`src/rtl/free_list_if.sv`:
```
// Allocation/free handshake bundle between the write controllers, the egress
// free path and the free-list manager.
interface free_list_if #(
  parameter int N_PORTS = 4,
  parameter int ADDR_W  = 8
);
  logic [N_PORTS-1:0] alloc_req_i;
  logic [N_PORTS-1:0] alloc_gnt_o;
  logic [ADDR_W-1:0]  alloc_idx_o;
  logic               free_valid_i;
  logic [ADDR_W-1:0]  free_idx_i;
  logic               free_ready_o;
  logic               init_done_o;
  logic [ADDR_W:0]    free_count_o;
  logic               empty_o;
  logic               overflow_err_o;

  modport slave (
    input  alloc_req_i,
    input  free_valid_i,
    input  free_idx_i,
    output alloc_gnt_o,
    output alloc_idx_o,
    output free_ready_o,
    output init_done_o,
    output free_count_o,
    output empty_o,
    output overflow_err_o
  );

  modport master (
    output alloc_req_i,
    output free_valid_i,
    output free_idx_i,
    input  alloc_gnt_o,
    input  alloc_idx_o,
    input  free_ready_o,
    input  init_done_o,
    input  free_count_o,
    input  empty_o,
    input  overflow_err_o
  );
endinterface

```
`src/rtl/free_list_mgr.sv`:
```
// Free-list manager: circular pool of buffer block indices, round-robin
// allocation to N_PORTS requesters, one grant per cycle, returned indices pushed back.
module free_list_mgr #(
  parameter int N_PORTS    = 4,
  parameter int NUM_BLOCKS = 256,
  parameter int ADDR_W     = $clog2(NUM_BLOCKS)
) (
  input  logic         clk,
  input  logic         rst_n,
  free_list_if.slave   bus
);

  localparam int              PTR_W    = (N_PORTS > 1) ? $clog2(N_PORTS) : 1;
  localparam logic [ADDR_W:0] FULL_CNT = (ADDR_W+1)'(NUM_BLOCKS);
  localparam logic [PTR_W:0]  NP_EXT   = (PTR_W+1)'(N_PORTS);

  typedef enum logic [0:0] {
    ST_INIT = 1'b0,
    ST_RUN  = 1'b1
  } state_e;

  state_e            state_q, state_d;
  logic [ADDR_W-1:0] head_q, head_d;
  logic [ADDR_W-1:0] tail_q, tail_d;
  logic [ADDR_W:0]   count_q, count_d;
  logic [PTR_W-1:0]  rr_q, rr_d;
  logic              empty_q;
  logic              ovf_q, ovf_d;

  logic [ADDR_W-1:0] mem [NUM_BLOCKS];
  logic [ADDR_W-1:0] head_data_q;
  logic              wr_en;
  logic [ADDR_W-1:0] wr_addr;
  logic [ADDR_W-1:0] wr_data;

  logic [N_PORTS-1:0] gnt;
  logic [PTR_W-1:0]   win;
  logic [PTR_W:0]     cand;
  logic               any_win;
  logic               grant_en;
  logic               pop;
  logic               push_req;
  logic               push_ok;
  logic               full;

  // First requester at or after the RR pointer, searching modulo N_PORTS.
  always_comb begin
    win     = rr_q;
    any_win = 1'b0;
    cand    = '0;
    for (int i = 0; i < N_PORTS; i++) begin
      cand = {1'b0, rr_q} + (PTR_W+1)'(i);
      if (cand >= NP_EXT) begin
        cand = cand - NP_EXT;
      end
      if (!any_win && bus.alloc_req_i[cand[PTR_W-1:0]]) begin
        any_win = 1'b1;
        win     = cand[PTR_W-1:0];
      end
    end
  end

  assign grant_en = (state_q == ST_RUN) && (count_q != '0) && any_win;

  for (genvar gi = 0; gi < N_PORTS; gi++) begin : g_gnt
    assign gnt[gi] = grant_en && (win == PTR_W'(gi));
  end

  assign pop      = grant_en;
  assign full     = (count_q == FULL_CNT);
  assign push_req = bus.free_valid_i && (state_q == ST_RUN);
  assign push_ok  = push_req && !full;

  always_comb begin
    state_d = state_q;
    head_d  = head_q;
    tail_d  = tail_q;
    count_d = count_q;
    rr_d    = rr_q;
    ovf_d   = ovf_q;
    wr_en   = 1'b0;
    wr_addr = tail_q;
    wr_data = bus.free_idx_i;

    case (state_q)
      ST_INIT: begin
        // Entry i gets value i; tail doubles as the init counter.
        wr_en   = 1'b1;
        wr_data = tail_q;
        tail_d  = tail_q + 1'b1;
        count_d = count_q + 1'b1;
        if (count_q == FULL_CNT - 1'b1) begin
          state_d = ST_RUN;
        end
      end
      ST_RUN: begin
        if (pop) begin
          head_d = head_q + 1'b1;
          rr_d   = (win == PTR_W'(N_PORTS - 1)) ? '0 : win + 1'b1;
        end
        if (push_ok) begin
          wr_en  = 1'b1;
          tail_d = tail_q + 1'b1;
        end
        if (push_req && full) begin
          ovf_d = 1'b1;
        end
        case ({push_ok, pop})
          2'b10:   count_d = count_q + 1'b1;
          2'b01:   count_d = count_q - 1'b1;
          default: count_d = count_q;
        endcase
      end
      default: state_d = ST_INIT;
    endcase
  end

  always_ff @(posedge clk or negedge rst_n) begin
    if (!rst_n) begin
      state_q <= ST_INIT;
      head_q  <= '0;
      tail_q  <= '0;
      count_q <= '0;
      rr_q    <= '0;
      empty_q <= 1'b1;
      ovf_q   <= 1'b0;
    end else begin
      state_q <= state_d;
      head_q  <= head_d;
      tail_q  <= tail_d;
      count_q <= count_d;
      rr_q    <= rr_d;
      empty_q <= (count_d == '0);
      ovf_q   <= ovf_d;
    end
  end

  // Registered read of the next head entry; a write landing on that address
  // (pool was empty, or count==1 with push+pop) is forwarded.
  always_ff @(posedge clk) begin
    if (wr_en) begin
      mem[wr_addr] <= wr_data;
    end
    head_data_q <= (wr_en && (wr_addr == head_d)) ? wr_data : mem[head_d];
  end

  assign bus.alloc_gnt_o    = gnt;
  assign bus.alloc_idx_o    = head_data_q;
  assign bus.free_ready_o   = (state_q == ST_RUN);
  assign bus.init_done_o    = (state_q == ST_RUN);
  assign bus.free_count_o   = count_q;
  assign bus.empty_o        = empty_q;
  assign bus.overflow_err_o = ovf_q;

endmodule

```
`src/flat_wrapper.sv`:
```
// flat-port wrapper written by rule: the top's interface ports become plain ports
module free_list_mgr_flat 
#(
  parameter int N_PORTS    = 4,
  parameter int NUM_BLOCKS = 256,
  parameter int ADDR_W     = $clog2(NUM_BLOCKS)
)
  (clk, rst_n, bus_alloc_req_i, bus_free_valid_i, bus_free_idx_i, bus_alloc_gnt_o, bus_alloc_idx_o, bus_free_ready_o, bus_init_done_o, bus_free_count_o, bus_empty_o, bus_overflow_err_o);
  free_list_if #(.N_PORTS(N_PORTS), .ADDR_W(ADDR_W)) bus_i ();
  input  logic clk;
  input  logic rst_n;
  input wire logic [$bits(bus_i.alloc_req_i)-1:0] bus_alloc_req_i;
  input wire logic [$bits(bus_i.free_valid_i)-1:0] bus_free_valid_i;
  input wire logic [$bits(bus_i.free_idx_i)-1:0] bus_free_idx_i;
  output wire logic [$bits(bus_i.alloc_gnt_o)-1:0] bus_alloc_gnt_o;
  output wire logic [$bits(bus_i.alloc_idx_o)-1:0] bus_alloc_idx_o;
  output wire logic [$bits(bus_i.free_ready_o)-1:0] bus_free_ready_o;
  output wire logic [$bits(bus_i.init_done_o)-1:0] bus_init_done_o;
  output wire logic [$bits(bus_i.free_count_o)-1:0] bus_free_count_o;
  output wire logic [$bits(bus_i.empty_o)-1:0] bus_empty_o;
  output wire logic [$bits(bus_i.overflow_err_o)-1:0] bus_overflow_err_o;
  assign bus_i.alloc_req_i = bus_alloc_req_i;
  assign bus_i.free_valid_i = bus_free_valid_i;
  assign bus_i.free_idx_i = bus_free_idx_i;
  assign bus_alloc_gnt_o = bus_i.alloc_gnt_o;
  assign bus_alloc_idx_o = bus_i.alloc_idx_o;
  assign bus_free_ready_o = bus_i.free_ready_o;
  assign bus_init_done_o = bus_i.init_done_o;
  assign bus_free_count_o = bus_i.free_count_o;
  assign bus_empty_o = bus_i.empty_o;
  assign bus_overflow_err_o = bus_i.overflow_err_o;
  free_list_mgr #(.N_PORTS(N_PORTS), .NUM_BLOCKS(NUM_BLOCKS), .ADDR_W(ADDR_W)) u_core (.clk(clk), .rst_n(rst_n), .bus(bus_i));
endmodule
```
`config.mk`:
```
export PLATFORM = ihp-sg13g2
export DESIGN_NAME = free_list_mgr_flat
export DESIGN_NICKNAME = d
export VERILOG_FILES = /design/src/rtl/free_list_if.sv /design/src/rtl/free_list_mgr.sv /design/src/flat_wrapper.sv
export SDC_FILE = /design/constraint.sdc
export NUM_CORES = 2
export LEC_CHECK = 0
export ABC_CLOCK_PERIOD_IN_PS = 5050
export BUFFER_PORTS_ARGS = -buffer_cell sg13g2_buf_2
export CORE_ASPECT_RATIO = 1.5
export CORE_MARGIN = 17
export CORE_UTILIZATION = 67
export DETAILED_ROUTE_END_ITERATION = 12
export PLACE_DENSITY = 0.88
export SLEW_MARGIN = 20
export SYNTH_ARGS = -nofsm -noshare
export SYNTH_HDL_FRONTEND = slang
export SYNTH_SLANG_ARGS = --single-unit
export TNS_END_PERCENT = 20
```
`constraint.sdc`:
```
create_clock -name clk -period 5.05 [get_ports clk]
set_input_delay 0.2525 -clock clk [delete_from_list [all_inputs] [get_ports clk]]
set_output_delay 0.2525 -clock clk [all_outputs]
set_load 0.05 [all_outputs]
```
==> flow_summary_export.csv <==
group,metric,value,unit
timing,tightest_slew,1.182,ns
power_and_ir_drop,power.switching,10.86,mW
yosys,ys_seq_area_frac,0.5489,
cells_and_area,drive_above_1_share,0.06265,
cells_and_area,areaGrowthSynthToFinish,11.46,%
die,die_x,464.4,µm
worst_setup_path,crit_path_end_kind,"output port",
grt,grt_max_degree,17,
cts,cts_inserted_buffers,342,
worst_setup_path,max_stage_delay,0.41,ns
hold_path,worst_hold_path_type,"in2reg",
worst_setup_path,crit_slowest_cell,"dfrbpq_1",
die,die_h,679.6,µm
worst_setup_path,path_cells,"buf_4 -> buf_2 -> buf_1 -> buf_2 -> buf_1 -> mux4_1 -> mux4_1 -> a22oi_1 -> nand2_1 -> a221oi_1 -> a221oi_1 -> buf_2",
die,start_util,0.6736,
timing,hold_viol,0,
worst_setup_path,r2r_slack,1.61,ns
cts,cts_sinks,2086,
yosys,avgSynthCellArea,21.18,µm²
routing,wl_per_cell,42.09,µm
worst_setup_path,cp.required,4.80,ns
cells_and_area,num-fill-cells,9258,
grt,grt_pass1_wl,687300,µm
timing,setup_tns,0,ns
timing,relSlewSlack,0.5286,
place,hpwlAfterDp,311900,µm
status,failed_checks,"max-fanout violations",
worst_setup_path,crit_type,"reg2out",
yosys,synth_ff_type,"dfrbpq_1",
power_and_ir_drop,swShare,0.2209,
routing,via_per_inst,7.512,
worst_setup_path,r2r_start,"u_core.bus.free_count_o[1]$_DFF_PN0_",
routing,drtIter0Drc,9536,
routing,firstDrtPassIters,5,
timing,period_share,0.8700,
worst_setup_path,regToRegEndpoint,"u_core.mem[99][6]$_DFFE_PP_",
yosys,ys_ff_latch,2086,
power_and_ir_drop,seqPwrFrac,0.551,
yosys,yosysTopAreaCell,"dfrbpq_1",
timing,skew,0.02227,ns
worst_setup_path,cp_common_cell,"buf_2",
timing,drv_fanout,1,
die,ios,40,
power_and_ir_drop,fin_total_pwr,49.19,mW
yosys,synth_area_leaders,"dfrbpq_1 (55%), mux4_1 (11%), a21oi_1 (7.6%), nor2_1 (6.3%), buf_8 (5.5%)",
die,core,0.2764,mm²
cells_and_area,fin_cells,11370,
place,io_buffer_count,39,
cells_and_area,layout_common_cells,"dfrbpq_1 (2086), tiehi (2056), nor2_1 (1605), a21oi_1 (1568), buf_1 (1129)",
power_and_ir_drop,powerDensity,237.1,mW/mm²
power_and_ir_drop,pwr-share-clk,0.318,
worst_setup_path,reg2regPathDepth,11,
cells_and_area,antenna_cells,0,
yosys,netlist_area,0.1862,mm²
routing,vias,85380,
cells_and_area,multiInputGateArea,0.06492,mm²
yosys,ys_types,43,
routing,routed_wl,478400,µm
cts,clk_pin_slew_worst_paths,0.02,ns
grt,antenna_found_initial,1,
place,routabilityCongestion,0.5253,
grt,grt_usage,0.1897,
cells_and_area,nets,11370,
yosys,synth_top_area_frac,0.5489,
cts,cts_tree,"built",
worst_setup_path,crit_path_start_kind,"register",
worst_setup_path,worstPathArrival,4.14,ns
cells_and_area,final_common_cell,"dfrbpq_1",
cts,cts_resized,0,
hold_path,min_to,"u_core.rr_q[1]$_DFFE_PN0P_",
die,rows,170,
routing,drtAntennaViolNets,0,
die,die_area,0.3156,mm²
cts,clk_latency,0.46,ns
grt,grt_pass1_vias,79800,
status,status,"complete, but fails checks",
cells_and_area,regArea,0.1022,mm²
power_and_ir_drop,p_leak,6029,nW
timing,setup_viol,0,
routing,drc_errors,0,
die,taps,0,
cts,cts_setup_buffers,0,
power_and_ir_drop,comb_power_share,0.132,
yosys,postSynthCellCount,8790,
cts,htree_levels,6,
hold_path,hold_start,"bus_alloc_req_i[0]",
grt,grt-ovfl-total,0,
place,post-place-cells,11010,
job,drv_cap,0,
worst_setup_path,worstPathMaxFanout,8,
timing,max_freq,227.6,MHz
hold_path,holdPathStages,4,
cts,root_buffer,"buf_16",
power_and_ir_drop,peakVddDrop,9.799,mV
timing,drv_slew,0,
yosys,ys_warn_count,1,
timing,finalCriticalPeriod,4.393,ns
timing,rsz0062_at_grt,"false",
power_and_ir_drop,internal-power,38.32,mW
cts,clockBufferDepth,4,
-- critical path: cells and delay by family (launching register included) --
kind,cells,cell delay [ns]
and+or+nand+nor,1,0.32
buffers and inverters,6,1.65
DFF,1,0.41
muxes,2,0.65
AOI/OAI and AO/OA,3,0.67
-- metrics by stage --
stage	cell area, µm²	utilization	hold slack [ns]	setup slack (ns)
floorplan	201100	-	0.2591	2.915
global placement	191300	0.6920	0.2702	1.399
detailed placement	191300	0.6920	0.2756	1.408
CTS	207500	0.7508	0.05571	0.5916
global route	207500	0.7508	0.04482	0.3997
finish	207500	0.7508	0.2286	0.6567
-- repair_timing --
item                                   CTS  global route
setup endpoints to repair                0             0
hold buffers                             2             0
endpoints found under the hold margin    3             0
-- area by class of cell --
type / instances / share of cell area
clock inverter: 1 / 0.00003498
multi-input combinational: 5624 / 0.3129
sequential: 2086 / 0.4925
tie: 2056 / 0.07192
inverter: 15 / 0.0004023
timing repair buffer: 1226 / 0.04420
clock buffer: 357 / 0.07805
-- logic make-up after synthesis --
| group | count (synthesis) | share of synthesized area |
|---|---|---|
| AOI/OAI and AO/OA | 2295 | 0.1147 |
| xor gates and xnor gates | 22 | 0.001715 |
| buffers and inverters | 1079 | 0.1023 |
| DFF | 2086 | 0.5489 |
| muxes | 618 | 0.1204 |
| other | 1 | 0.00003899 |
| and+or+nand+nor | 2689 | 0.1120 |
-- worst max-delay path by stage --
stage             start                  to  depth (start not counted)
2_1_floorplan  register  bus_alloc_idx_o[5]                          9
3_3_place_gp   register  bus_alloc_idx_o[7]                          7
3_5_place_dp   register  bus_alloc_idx_o[7]                          7
4_1_cts        register  bus_alloc_idx_o[6]                         12
5_1_grt        register  bus_alloc_idx_o[6]                         12
6_report       register  bus_alloc_idx_o[6]                         12
-- synthesized netlist by cell type, drive strengths merged, types with 3 or more instances --
library cell  count
dfrbpq         2086
nor2           1796
a21oi          1607
buf            1064
nand2           657
o21ai           583
mux4            561
a22oi            68
nand2b           63
mux2             57
and2             40
nand3            37
a221oi           31
nor2b            29
xnor2            18
nor3             17
nand4            16
inv              15
or2              14
a21o              6
nor4              6
nand3b            5
or3               4
xor2              4
or4               3
-- power groups by stage --
stage          clock network [mW]  registers, mW  logic, mW
5_1_grt                      16.0           27.2       6.88
6_report                     15.6           27.1       6.47
4_1_cts                      15.4           27.0       6.21
2_1_floorplan                   0           26.7       4.28
3_3_place_gp                    0           27.0       5.58
3_5_place_dp                    0           27.1       5.86
-- sequential cells by signal, indices dropped and copies added, names as in the netlist, named ones only --
register	cells
u_core.bus.empty_o	1
u_core.bus.free_count_o	9
u_core.bus.free_ready_o	1
u_core.bus.overflow_err_o	1
u_core.head_q	8
u_core.mem	2048
u_core.rr_q	2
u_core.tail_q	8
-- per-layer routing --
metal   vias to the layer above  global-route usage  routed length [µm]
Metal3                     8335              0.2315              165500
Metal4                      294             0.07782               90580
Metal5                        -            0.001854                2722
Metal2                    41000              0.4785              219600
Metal1                    35750                   -                   -
(Power assumes the default switching activity.)
